[src/rtl/alu_issue_if.sv]
// Signal bundle between fetch, the alu_issue stage and the combinational ALU.
// The slave modport is the issue stage's view; the master modport is the environment's.
interface alu_issue_if;
  logic        instr_valid;
  logic [31:0] instr;
  logic        instr_ready;
  logic        hold;
  logic [31:0] rs1_num;
  logic [31:0] rs2_num;
  logic [9:0]  alu_op;
  logic        ex_valid;
  logic [31:0] rd_num;
  logic        illegal;

  modport slave (
    input  instr_valid, instr, hold, rd_num,
    output instr_ready, rs1_num, rs2_num, alu_op, ex_valid, illegal
  );

  modport master (
    output instr_valid, instr, hold, rd_num,
    input  instr_ready, rs1_num, rs2_num, alu_op, ex_valid, illegal
  );
endinterface

[src/rtl/alu_issue.sv]
// RV32I OP/OP-IMM issue stage: decode, register-file read, EX operand register, ALU writeback.
// Define ALU_ISSUE_FWD_EN to forward rd_num to dependent operands instead of stalling one cycle.
module alu_issue #(
  parameter int CNT_W    = 16,
  parameter int RST_REGS = 1
) (
  input  logic             clk,
  input  logic             rst_n,
  alu_issue_if.slave       bus,
  output logic [CNT_W-1:0] retired_cnt
);
  localparam logic [9:0] OP_NOP = 10'd0, OP_AND = 10'd1, OP_SUB = 10'd2, OP_SLL = 10'd3,
                         OP_ADD = 10'd4, OP_SLT = 10'd5, OP_SLTU = 10'd6, OP_XOR = 10'd7,
                         OP_SRL = 10'd8, OP_SRA = 10'd9, OP_OR = 10'd10;
  localparam logic [6:0] OPC_OP = 7'b0110011, OPC_IMM = 7'b0010011;
  localparam logic [6:0] F7_BASE = 7'b0000000, F7_ALT = 7'b0100000;

  logic [31:0]        regs [1:31];
  logic [4:0]         ex_rd_p1;
  logic               wb_en;
  logic               xfer;
  logic               raw_stall;
  logic               dec_legal_p0;
  logic [9:0]         dec_op_p0;
  logic [31:0]        rf_a_p0, rf_b_p0, opa_p0, opb_p0;
  logic signed [31:0] imm_sext_p0;
  logic               hit1_p0, hit2_p0;

  logic [6:0] opcode, funct7;
  logic [2:0] funct3;
  logic [4:0] rs1_a, rs2_a, rd_a;
  logic       is_op;

  assign opcode      = bus.instr[6:0];
  assign rd_a        = bus.instr[11:7];
  assign funct3      = bus.instr[14:12];
  assign rs1_a       = bus.instr[19:15];
  assign rs2_a       = bus.instr[24:20];
  assign funct7      = bus.instr[31:25];
  assign is_op       = (opcode == OPC_OP);
  assign imm_sext_p0 = 32'($signed(bus.instr[31:20]));

  function automatic logic [9:0] base_op(input logic [2:0] f3);
    case (f3)
      3'b000:  return OP_ADD;
      3'b001:  return OP_SLL;
      3'b010:  return OP_SLT;
      3'b011:  return OP_SLTU;
      3'b100:  return OP_XOR;
      3'b101:  return OP_SRL;
      3'b110:  return OP_OR;
      default: return OP_AND;
    endcase
  endfunction

  // ---- p0: decode ----
  always_comb begin
    dec_legal_p0 = 1'b0;
    dec_op_p0    = OP_NOP;
    if (is_op) begin
      if (funct7 == F7_BASE) begin
        dec_legal_p0 = 1'b1;
        dec_op_p0    = base_op(funct3);
      end else if (funct7 == F7_ALT && funct3 == 3'b000) begin
        dec_legal_p0 = 1'b1;
        dec_op_p0    = OP_SUB;
      end else if (funct7 == F7_ALT && funct3 == 3'b101) begin
        dec_legal_p0 = 1'b1;
        dec_op_p0    = OP_SRA;
      end
    end else if (opcode == OPC_IMM) begin
      case (funct3)
        3'b001: if (funct7 == F7_BASE) begin
          dec_legal_p0 = 1'b1;
          dec_op_p0    = OP_SLL;
        end
        3'b101: if (funct7 == F7_BASE) begin
          dec_legal_p0 = 1'b1;
          dec_op_p0    = OP_SRL;
        end else if (funct7 == F7_ALT) begin
          dec_legal_p0 = 1'b1;
          dec_op_p0    = OP_SRA;
        end
        default: begin
          dec_legal_p0 = 1'b1;
          dec_op_p0    = base_op(funct3);
        end
      endcase
    end
  end

  // Write-through read: a writeback landing this edge is visible to the decoder now.
  always_comb begin
    rf_a_p0 = '0;
    rf_b_p0 = '0;
    if (rs1_a != 5'd0) rf_a_p0 = (wb_en && ex_rd_p1 == rs1_a) ? bus.rd_num : regs[rs1_a];
    if (rs2_a != 5'd0) rf_b_p0 = (wb_en && ex_rd_p1 == rs2_a) ? bus.rd_num : regs[rs2_a];
  end

  assign hit1_p0 = bus.ex_valid && (ex_rd_p1 != 5'd0) && (ex_rd_p1 == rs1_a);
  assign hit2_p0 = bus.ex_valid && (ex_rd_p1 != 5'd0) && (ex_rd_p1 == rs2_a) && is_op;

`ifdef ALU_ISSUE_FWD_EN
  assign raw_stall = 1'b0;
  assign opa_p0    = hit1_p0 ? bus.rd_num : rf_a_p0;
  always_comb begin
    if (is_op)                       opb_p0 = hit2_p0 ? bus.rd_num : rf_b_p0;
    else if (funct3[1:0] == 2'b01)   opb_p0 = {27'd0, rs2_a};
    else                             opb_p0 = imm_sext_p0;
  end
`else
  assign raw_stall = bus.instr_valid && dec_legal_p0 && (hit1_p0 || hit2_p0);
  assign opa_p0    = rf_a_p0;
  always_comb begin
    if (is_op)                       opb_p0 = rf_b_p0;
    else if (funct3[1:0] == 2'b01)   opb_p0 = {27'd0, rs2_a};
    else                             opb_p0 = imm_sext_p0;
  end
`endif

  assign bus.instr_ready = rst_n && !bus.hold && !raw_stall;
  assign xfer            = bus.instr_valid && bus.instr_ready;
  assign wb_en           = bus.ex_valid && !bus.hold && (ex_rd_p1 != 5'd0);

  // ---- p1: EX register toward the ALU ----
  always_ff @(posedge clk or negedge rst_n) begin
    if (!rst_n) begin
      bus.rs1_num  <= '0;
      bus.rs2_num  <= '0;
      bus.alu_op   <= OP_NOP;
      bus.ex_valid <= 1'b0;
      bus.illegal  <= 1'b0;
      ex_rd_p1     <= '0;
    end else if (!bus.hold) begin
      bus.ex_valid <= xfer && dec_legal_p0;
      bus.alu_op   <= (xfer && dec_legal_p0) ? dec_op_p0 : OP_NOP;
      bus.illegal  <= xfer && !dec_legal_p0;
      if (xfer && dec_legal_p0) begin
        bus.rs1_num <= opa_p0;
        bus.rs2_num <= opb_p0;
        ex_rd_p1    <= rd_a;
      end
    end
  end

  // Writes to x0 still retire, so the count ignores rd.
  always_ff @(posedge clk or negedge rst_n) begin
    if (!rst_n)                         retired_cnt <= '0;
    else if (bus.ex_valid && !bus.hold) retired_cnt <= retired_cnt + CNT_W'(1);
  end

  // ---- writeback: register file, x0 not stored ----
  generate
    if (RST_REGS != 0) begin : g_rf_rst
      always_ff @(posedge clk or negedge rst_n) begin
        if (!rst_n) begin
          for (int i = 1; i < 32; i++) regs[i] <= '0;
        end else if (wb_en) begin
          regs[ex_rd_p1] <= bus.rd_num;
        end
      end
    end else begin : g_rf_norst
      always_ff @(posedge clk) begin
        if (wb_en) regs[ex_rd_p1] <= bus.rd_num;
      end
    end
  endgenerate
endmodule

[src/flat_wrapper.sv]
// flat-port wrapper written by rule: the top's interface ports become plain ports
module alu_issue_flat 
#(
  parameter int CNT_W    = 16,
  parameter int RST_REGS = 1
)
  (clk, rst_n, retired_cnt, bus_instr_valid, bus_instr, bus_hold, bus_rd_num, bus_instr_ready, bus_rs1_num, bus_rs2_num, bus_alu_op, bus_ex_valid, bus_illegal);
  alu_issue_if bus_i ();
  input  logic clk;
  input  logic rst_n;
  output logic [CNT_W-1:0] retired_cnt;
  input wire logic [$bits(bus_i.instr_valid)-1:0] bus_instr_valid;
  input wire logic [$bits(bus_i.instr)-1:0] bus_instr;
  input wire logic [$bits(bus_i.hold)-1:0] bus_hold;
  input wire logic [$bits(bus_i.rd_num)-1:0] bus_rd_num;
  output wire logic [$bits(bus_i.instr_ready)-1:0] bus_instr_ready;
  output wire logic [$bits(bus_i.rs1_num)-1:0] bus_rs1_num;
  output wire logic [$bits(bus_i.rs2_num)-1:0] bus_rs2_num;
  output wire logic [$bits(bus_i.alu_op)-1:0] bus_alu_op;
  output wire logic [$bits(bus_i.ex_valid)-1:0] bus_ex_valid;
  output wire logic [$bits(bus_i.illegal)-1:0] bus_illegal;
  assign bus_i.instr_valid = bus_instr_valid;
  assign bus_i.instr = bus_instr;
  assign bus_i.hold = bus_hold;
  assign bus_i.rd_num = bus_rd_num;
  assign bus_instr_ready = bus_i.instr_ready;
  assign bus_rs1_num = bus_i.rs1_num;
  assign bus_rs2_num = bus_i.rs2_num;
  assign bus_alu_op = bus_i.alu_op;
  assign bus_ex_valid = bus_i.ex_valid;
  assign bus_illegal = bus_i.illegal;
  alu_issue #(.CNT_W(CNT_W), .RST_REGS(RST_REGS)) u_core (.clk(clk), .rst_n(rst_n), .bus(bus_i), .retired_cnt(retired_cnt));
endmodule
[config.mk]
export PLATFORM = ihp-sg13g2
export DESIGN_NAME = alu_issue_flat
export DESIGN_NICKNAME = d
export VERILOG_FILES = /design/src/rtl/alu_issue_if.sv /design/src/rtl/alu_issue.sv /design/src/flat_wrapper.sv
export SDC_FILE = /design/constraint.sdc
export NUM_CORES = 2
export LEC_CHECK = 0
export ABC_AREA = 1
export BUFFER_PORTS_ARGS = -buffer_cell sg13g2_buf_2
export CELL_PAD_IN_SITES_DETAIL_PLACEMENT = 1
export CELL_PAD_IN_SITES_GLOBAL_PLACEMENT = 1
export CORE_UTILIZATION = 50
export DETAILED_ROUTE_END_ITERATION = 8
export GPL_TIMING_DRIVEN = 0
export PLACE_DENSITY_LB_ADDON = 0.1
export SETUP_SLACK_MARGIN = 0.4
export SYNTH_ARGS = -nofsm -noshare
export SYNTH_HDL_FRONTEND = slang
export SYNTH_SLANG_ARGS = --single-unit
export TNS_END_PERCENT = 50
[constraint.sdc]
create_clock -name clk -period 2.8 [get_ports clk]
set_input_delay 0.42 -clock clk [delete_from_list [all_inputs] [get_ports clk]]
set_output_delay 0.42 -clock clk [all_outputs]
set_load 0.02 [all_outputs]
# Yosys cells after proc, flatten, opt, wreduce, memory -nomap -nowiden
# Index checks and enable logic that the tools add are counted.
[classes]
addsub = 1
n_mul = 0
div = 0
order_cmp = 4
eq_ne = 12
shift = 0
muxes = 36
bitwise_logic = 4
reduce_logical = 28
[op_table]
columns = ["operator", "n"]
rows = [
  ["$bwmux 992", 1],
  ["$mux 32", 11],
  ["$bmux 32 s5", 2],
  ["$demux 32 s5", 1],
  ["$mux 10", 6],
  ["$pmux 4 s7", 1],
  ["$pmux 10 s2", 1],
  ["$pmux 4 s5", 1],
  ["$ge 6x6->1 const B", 3],
  ["$logic_and 1x1->1", 18],
  ["$not 5->6", 3],
  ["$add 16x1->16 const B", 1],
  ["$reduce_bool 5->1", 3],
  ["$eq 7x6->1 const B", 2],
  ["$eq 5x5->1", 2],
  ["$eq 3x3->1 const B", 3],
  ["$mux 1", 8],
  ["$mux 4", 2],
  ["$eq 7x5->1 const B", 1],
  ["$logic_not 7->1", 1],
  ["$eq 3x2->1 const B", 2],
  ["$lt 6x1->1 const B", 1],
  ["$eq 3x1->1 const B", 1],
  ["$logic_not 1->1", 3],
  ["7 further kinds", 7],
]
[word_totals]
regBits = 1089
latch_bits = 0
ramBits = 0
mem_bits_ro = 0
input_bits = 68
output_inout_bits = 93
wordCells = 123
memories = 0

# Longest topological paths before layout
[depth]
word_depth = 13
ltp_mapped = 16
ltp_nobuf = 14

# Worst setup path before layout
# Ideal clock, no wire load.
[synth_path]
kind = "in2reg"
from = "in bus_hold"
to = "reg u_core.retired_cnt[15]"
setup_time_ns = 0.124
arrival_ns = 1.452
required_ns = 2.676
path_slack_ns = 1.224
stages = 11
path_buffers = 4
path_cell_list = "buf_16 > nor2_2 > buf_8 > nand4_1 > buf_4 > nor3_2 > nand3_1 > buf_4 > nor3_2 > nand3_1 > xnor2_1"
[synth_between]
elab_chain_len = 2
[synth_rtl]
columns = ["element", "line", "text"]
rows = [
  ["start: declaration", "flat_wrapper.sv:14", "input wire logic [$bits(bus_i.hold)-1:0] bus_hold;"],
  ["$logic_not 1->1", "alu_issue.sv:149", "else if (bus.ex_valid && !bus.hold) retired_cnt <= retired_cnt + CNT_W'(1);"],
  ["$logic_and 1x1->1", "alu_issue.sv:149", ""],
  ["end signal: assignment", "alu_issue.sv:149", ""],
  ["end: declaration", "alu_issue.sv:10", "output logic [CNT_W-1:0] retired_cnt"],
]
# Every way passes these cells.
# A chain may end at the register's enable or synchronous reset.

# Worst setup path after layout
[layout_path]
from = "in bus_instr[19]"
to = "reg, netlist name u_core.bus.rs1_num[19]"
[layout_between]
elab_chain_len = 9
word_cells_on_any_way = 17
classes_between = "eq/ne (1); mux (5); bitwise (1); reduce/logical (10)"
[layout_rtl]
columns = ["element", "line", "text"]
rows = [
  ["start: declaration", "flat_wrapper.sv:13", "input wire logic [$bits(bus_i.instr)-1:0] bus_instr;"],
  ["parallel branches: the longest is 9 deep, another holds $bmux 32 s5", "n/a", ""],
]
# Parallel ways; which one is timed is not known. The select of a mux whose other input is x is not followed.

==> results.json <==
{
  "first_pass_iters": 9,
  "internal_power_w": 0.0320,
  "drv_cap": 0,
  "maxSlewViolCount": 0,
  "p_sw_w": 0.00893,
  "fin_util": 0.586,
  "finalSetupTns_ns": -0.104,
  "crit_slowest_cell": "nand4_1",
  "p_clk_frac": 0.379,
  "wl_um": 669000,
  "cp_cell_sequence": "buf_1 > buf_4 > buf_2 > buf_1 > buf_2 > buf_2 > buf_4 > nand4_1 > nand3_1 > nand3_1 > nand2_1 > nand2_1",
  "cts_buffers": 185,
  "criticalPathCategory": "in -> reg",
  "powerDensity_nw_per_um2": 308,
  "rsz0062_at_grt": "true",
  "yosysWarnings": 1,
  "place_ws_ns": -1.67,
  "core_um2": 227000,
  "drive_gt1_frac": 0.142,
  "skew_ns": 0.0223,
  "outcome": "finished with violations",
  "drcViolationCount": 0,
  "leakagePower_nw": 5740,
  "start_kind": "primary input",
  "worstHoldPathType": "in -> reg",
  "grt_max_degree": 17,
  "yosysSeqAreaShare": 0.465,
  "cts_tree": "built",
  "path_max_fanout": 8,
  "hold_viol": 0,
  "initial_utilization": 0.502,
  "worst-slew-pin-transition_ns": 0.808,
  "grt_pass1_wl_um": 837000,
  "setup_ws_ns": -0.0405,
  "syn_to_final_growth_pct": 16.7,
  "cts_hold_buf": 0,
  "antenna_found_initial": 8,
  "grt-ovfl-total": 0,
  "htree_levels": 5,
  "final.min_clock_period_ns": 2.84,
  "arrival_ns": 3.16,
  "synthesis.instances": 8125,
  "failed_checks": "fanout limit, setup timing",
  "taps": 0,
  "nets": 9462,
  "cpMostUsedCell": "buf_2",
  "synth_ff_type": "dfrbpq_1",
  "postRouteAntennaNets": 0,
  "fmax_mhz": 352,
  "placement_rows": 126,
  "wl_metal2_um": 208000,
  "place_congestion": 0.785,
  "cp-end-kind": "flip-flop",
  "netlist_top_cells_count": "1,888 x nand2_1, 1,740 x o21ai_1, 1,083 x dfrbpq_1",
  "metal3_length_um": 242000,
  "track_usage": 0.315,
  "synth_top_area_share": 0.465,
  "cpPeakStageDelay_ns": 0.39,
  "clockBufferDepth": 4,
  "r2r_setup_slack_ns": 0.45,
  "avgSynthCellArea_um2": 14.0,
  "grt_pass1_vias": 71297,
  "fanout_violations": 4,
  "switching_share": 0.218,
  "die_area_um2": 263000,
  "cts_sinks": 1083,
  "synth_top_area_cell": "dfrbpq_1",
  "cp.required_ns": 3.12,
  "dp_hpwl_um": 530000,
  "die_y_um": 513,
  "fin_crit_sh": 1.01,
  "p_seq_frac": 0.514,
  "irDropWorstVdd_mv": 11.6,
  "viasPerCell": 8.84,
  "yosys-top-cells-area": "dfrbpq_1 46%, o21ai_1 14%, nand2_1 12%",
  "setup_viol": 4,
  "first_iter_violations": 16033,
  "io_pins": 161,
  "clockRootBuffer": "buf_16",
  "netlist_area_um2": 114000,
  "clk_pin_slew_worst_paths_ns": 0.02,
  "die_width_um": 513,
  "synth_cell_type_count": 35,
  "num_vias": 83183,
  "ys_seq_elements": 1083,
  "comb_power_share": 0.107,
  "yosysMostFrequentCell": "nand2_1",
  "clk_latency_ns": 0.45,
  "portBuffers": 140,
  "wl_metal4_um": 157000,
  "wl_per_cell_um": 71.0,
  "relSlewSlack": 0.678
}
## per-layer routing
metal,vias to the layer above,track usage,share of wire
Metal5,-,0.0605,0.091
Metal4,4299,0.211,0.23
Metal3,10305,0.450,0.36
Metal2,38023,0.560,0.31
Metal1,30556,-,-
## flip-flops by register name, summed over array words and instances (netlist names)
signal	count
u_core.bus.alu_op	4
u_core.bus.ex_valid	1
u_core.bus.illegal	1
u_core.bus.rs1_num	32
u_core.bus.rs2_num	32
u_core.ex_rd_p1	5
u_core.regs	992
u_core.retired_cnt	16
## metrics by stage
| stage | total power, W | cells | hold WS (ns) | area (µm²) |
|---|---|---|---|---|
| final | 0.0410 | 9414 | 0.157 | 133000 |
| after detailed placement | 0.0250 | 9203 | 0.281 | 122000 |
| after floorplan | 0.0226 | 8130 | 0.267 | 114000 |
| after global routing | 0.0409 | 9409 | 0.0205 | 133000 |
| after CTS | 0.0402 | 9398 | 0.0488 | 133000 |
| after global placement | 0.0254 | 8270 | 0.273 | 115000 |
## path summary, 6_finish.rpt
kind                                               startpoint                                  to  cells after the start
max in group asynchronous                               rst_n        u_core.regs[849]$_DFFE_PN0P_                      9
max                                             bus_instr[19]  u_core.bus.rs1_num[19]$_DFFE_PN0P_                     12
min reg2reg                u_core.retired_cnt[15]$_DFFE_PN0P_  u_core.retired_cnt[15]$_DFFE_PN0P_                      1
max reg2reg                   u_core.bus.ex_valid$_DFFE_PN0N_  u_core.bus.rs1_num[20]$_DFFE_PN0P_                     15
min                                                  bus_hold    u_core.bus.alu_op[3]$_DFFE_PN0N_                      3
min in group asynchronous                               rst_n        u_core.regs[651]$_DFFE_PN0P_                      3
## critical path, delay by kind of cell
kind | cells | cell delay [ns]
buffers and inverters | 7 | 1.71
AND/OR/NAND/NOR | 5 | 0.99
## layout make-up
type,count,area [µm²]
flip-flops and latches,1083,53100
clock buffers,194,8800
inverters,539,2980
multi-input cells,5725,49000
repair buffers,1077,9830
plain buffers,777,9470
diodes,13,70.8
fillers,15616,94000
tie cells,6,43.5
## cell usage in the layout, fill, tap and decap left out, drive strengths merged, types with 14 or more instances in the layout
cell	Yosys	layout
buf	777	2048
a21o	21	21
nand3	555	555
inv	539	539
nor3	78	78
nand4	17	17
dfrbpq	1083	1083
and2	19	19
nand3b	20	20
nor2	167	167
a21oi	905	905
nand2	1888	1888
nor2b	42	42
a22oi	55	55
xnor2	14	14
nand2b	179	179
o21ai	1740	1740
## repair_timing
item                                    CTS  global route
setup buffers                             1             3
endpoints found under the setup margin  346           730
pin swaps                                33            11
resized for setup                       555            44
## cells by family (layout without fill, tap and decap cells)
group | count (synthesis) | after routing | synth area share
compound gates | 2724 | 2724 | 0.219
xor+xnor | 19 | 19 | 0.00242
buf+inv | 1316 | 2587 | 0.107
flops | 1083 | 1083 | 0.465
mux | 13 | 13 | 0.00207
other cells | 1 | 19 | 0.0000636
simple gates | 2969 | 2969 | 0.205
## power groups by stage
stage	sequential, W	combinational, W	clock (W)
2_1_floorplan	0.0213	0.00130	0
3_3_place_gp	0.0221	0.00327	0
3_5_place_dp	0.0212	0.00376	0
4_1_cts	0.0211	0.00390	0.0152
5_1_grt	0.0211	0.00409	0.0157
6_report	0.0211	0.00439	0.0155
No activity file was read; power rests on OpenSTA's default activity.
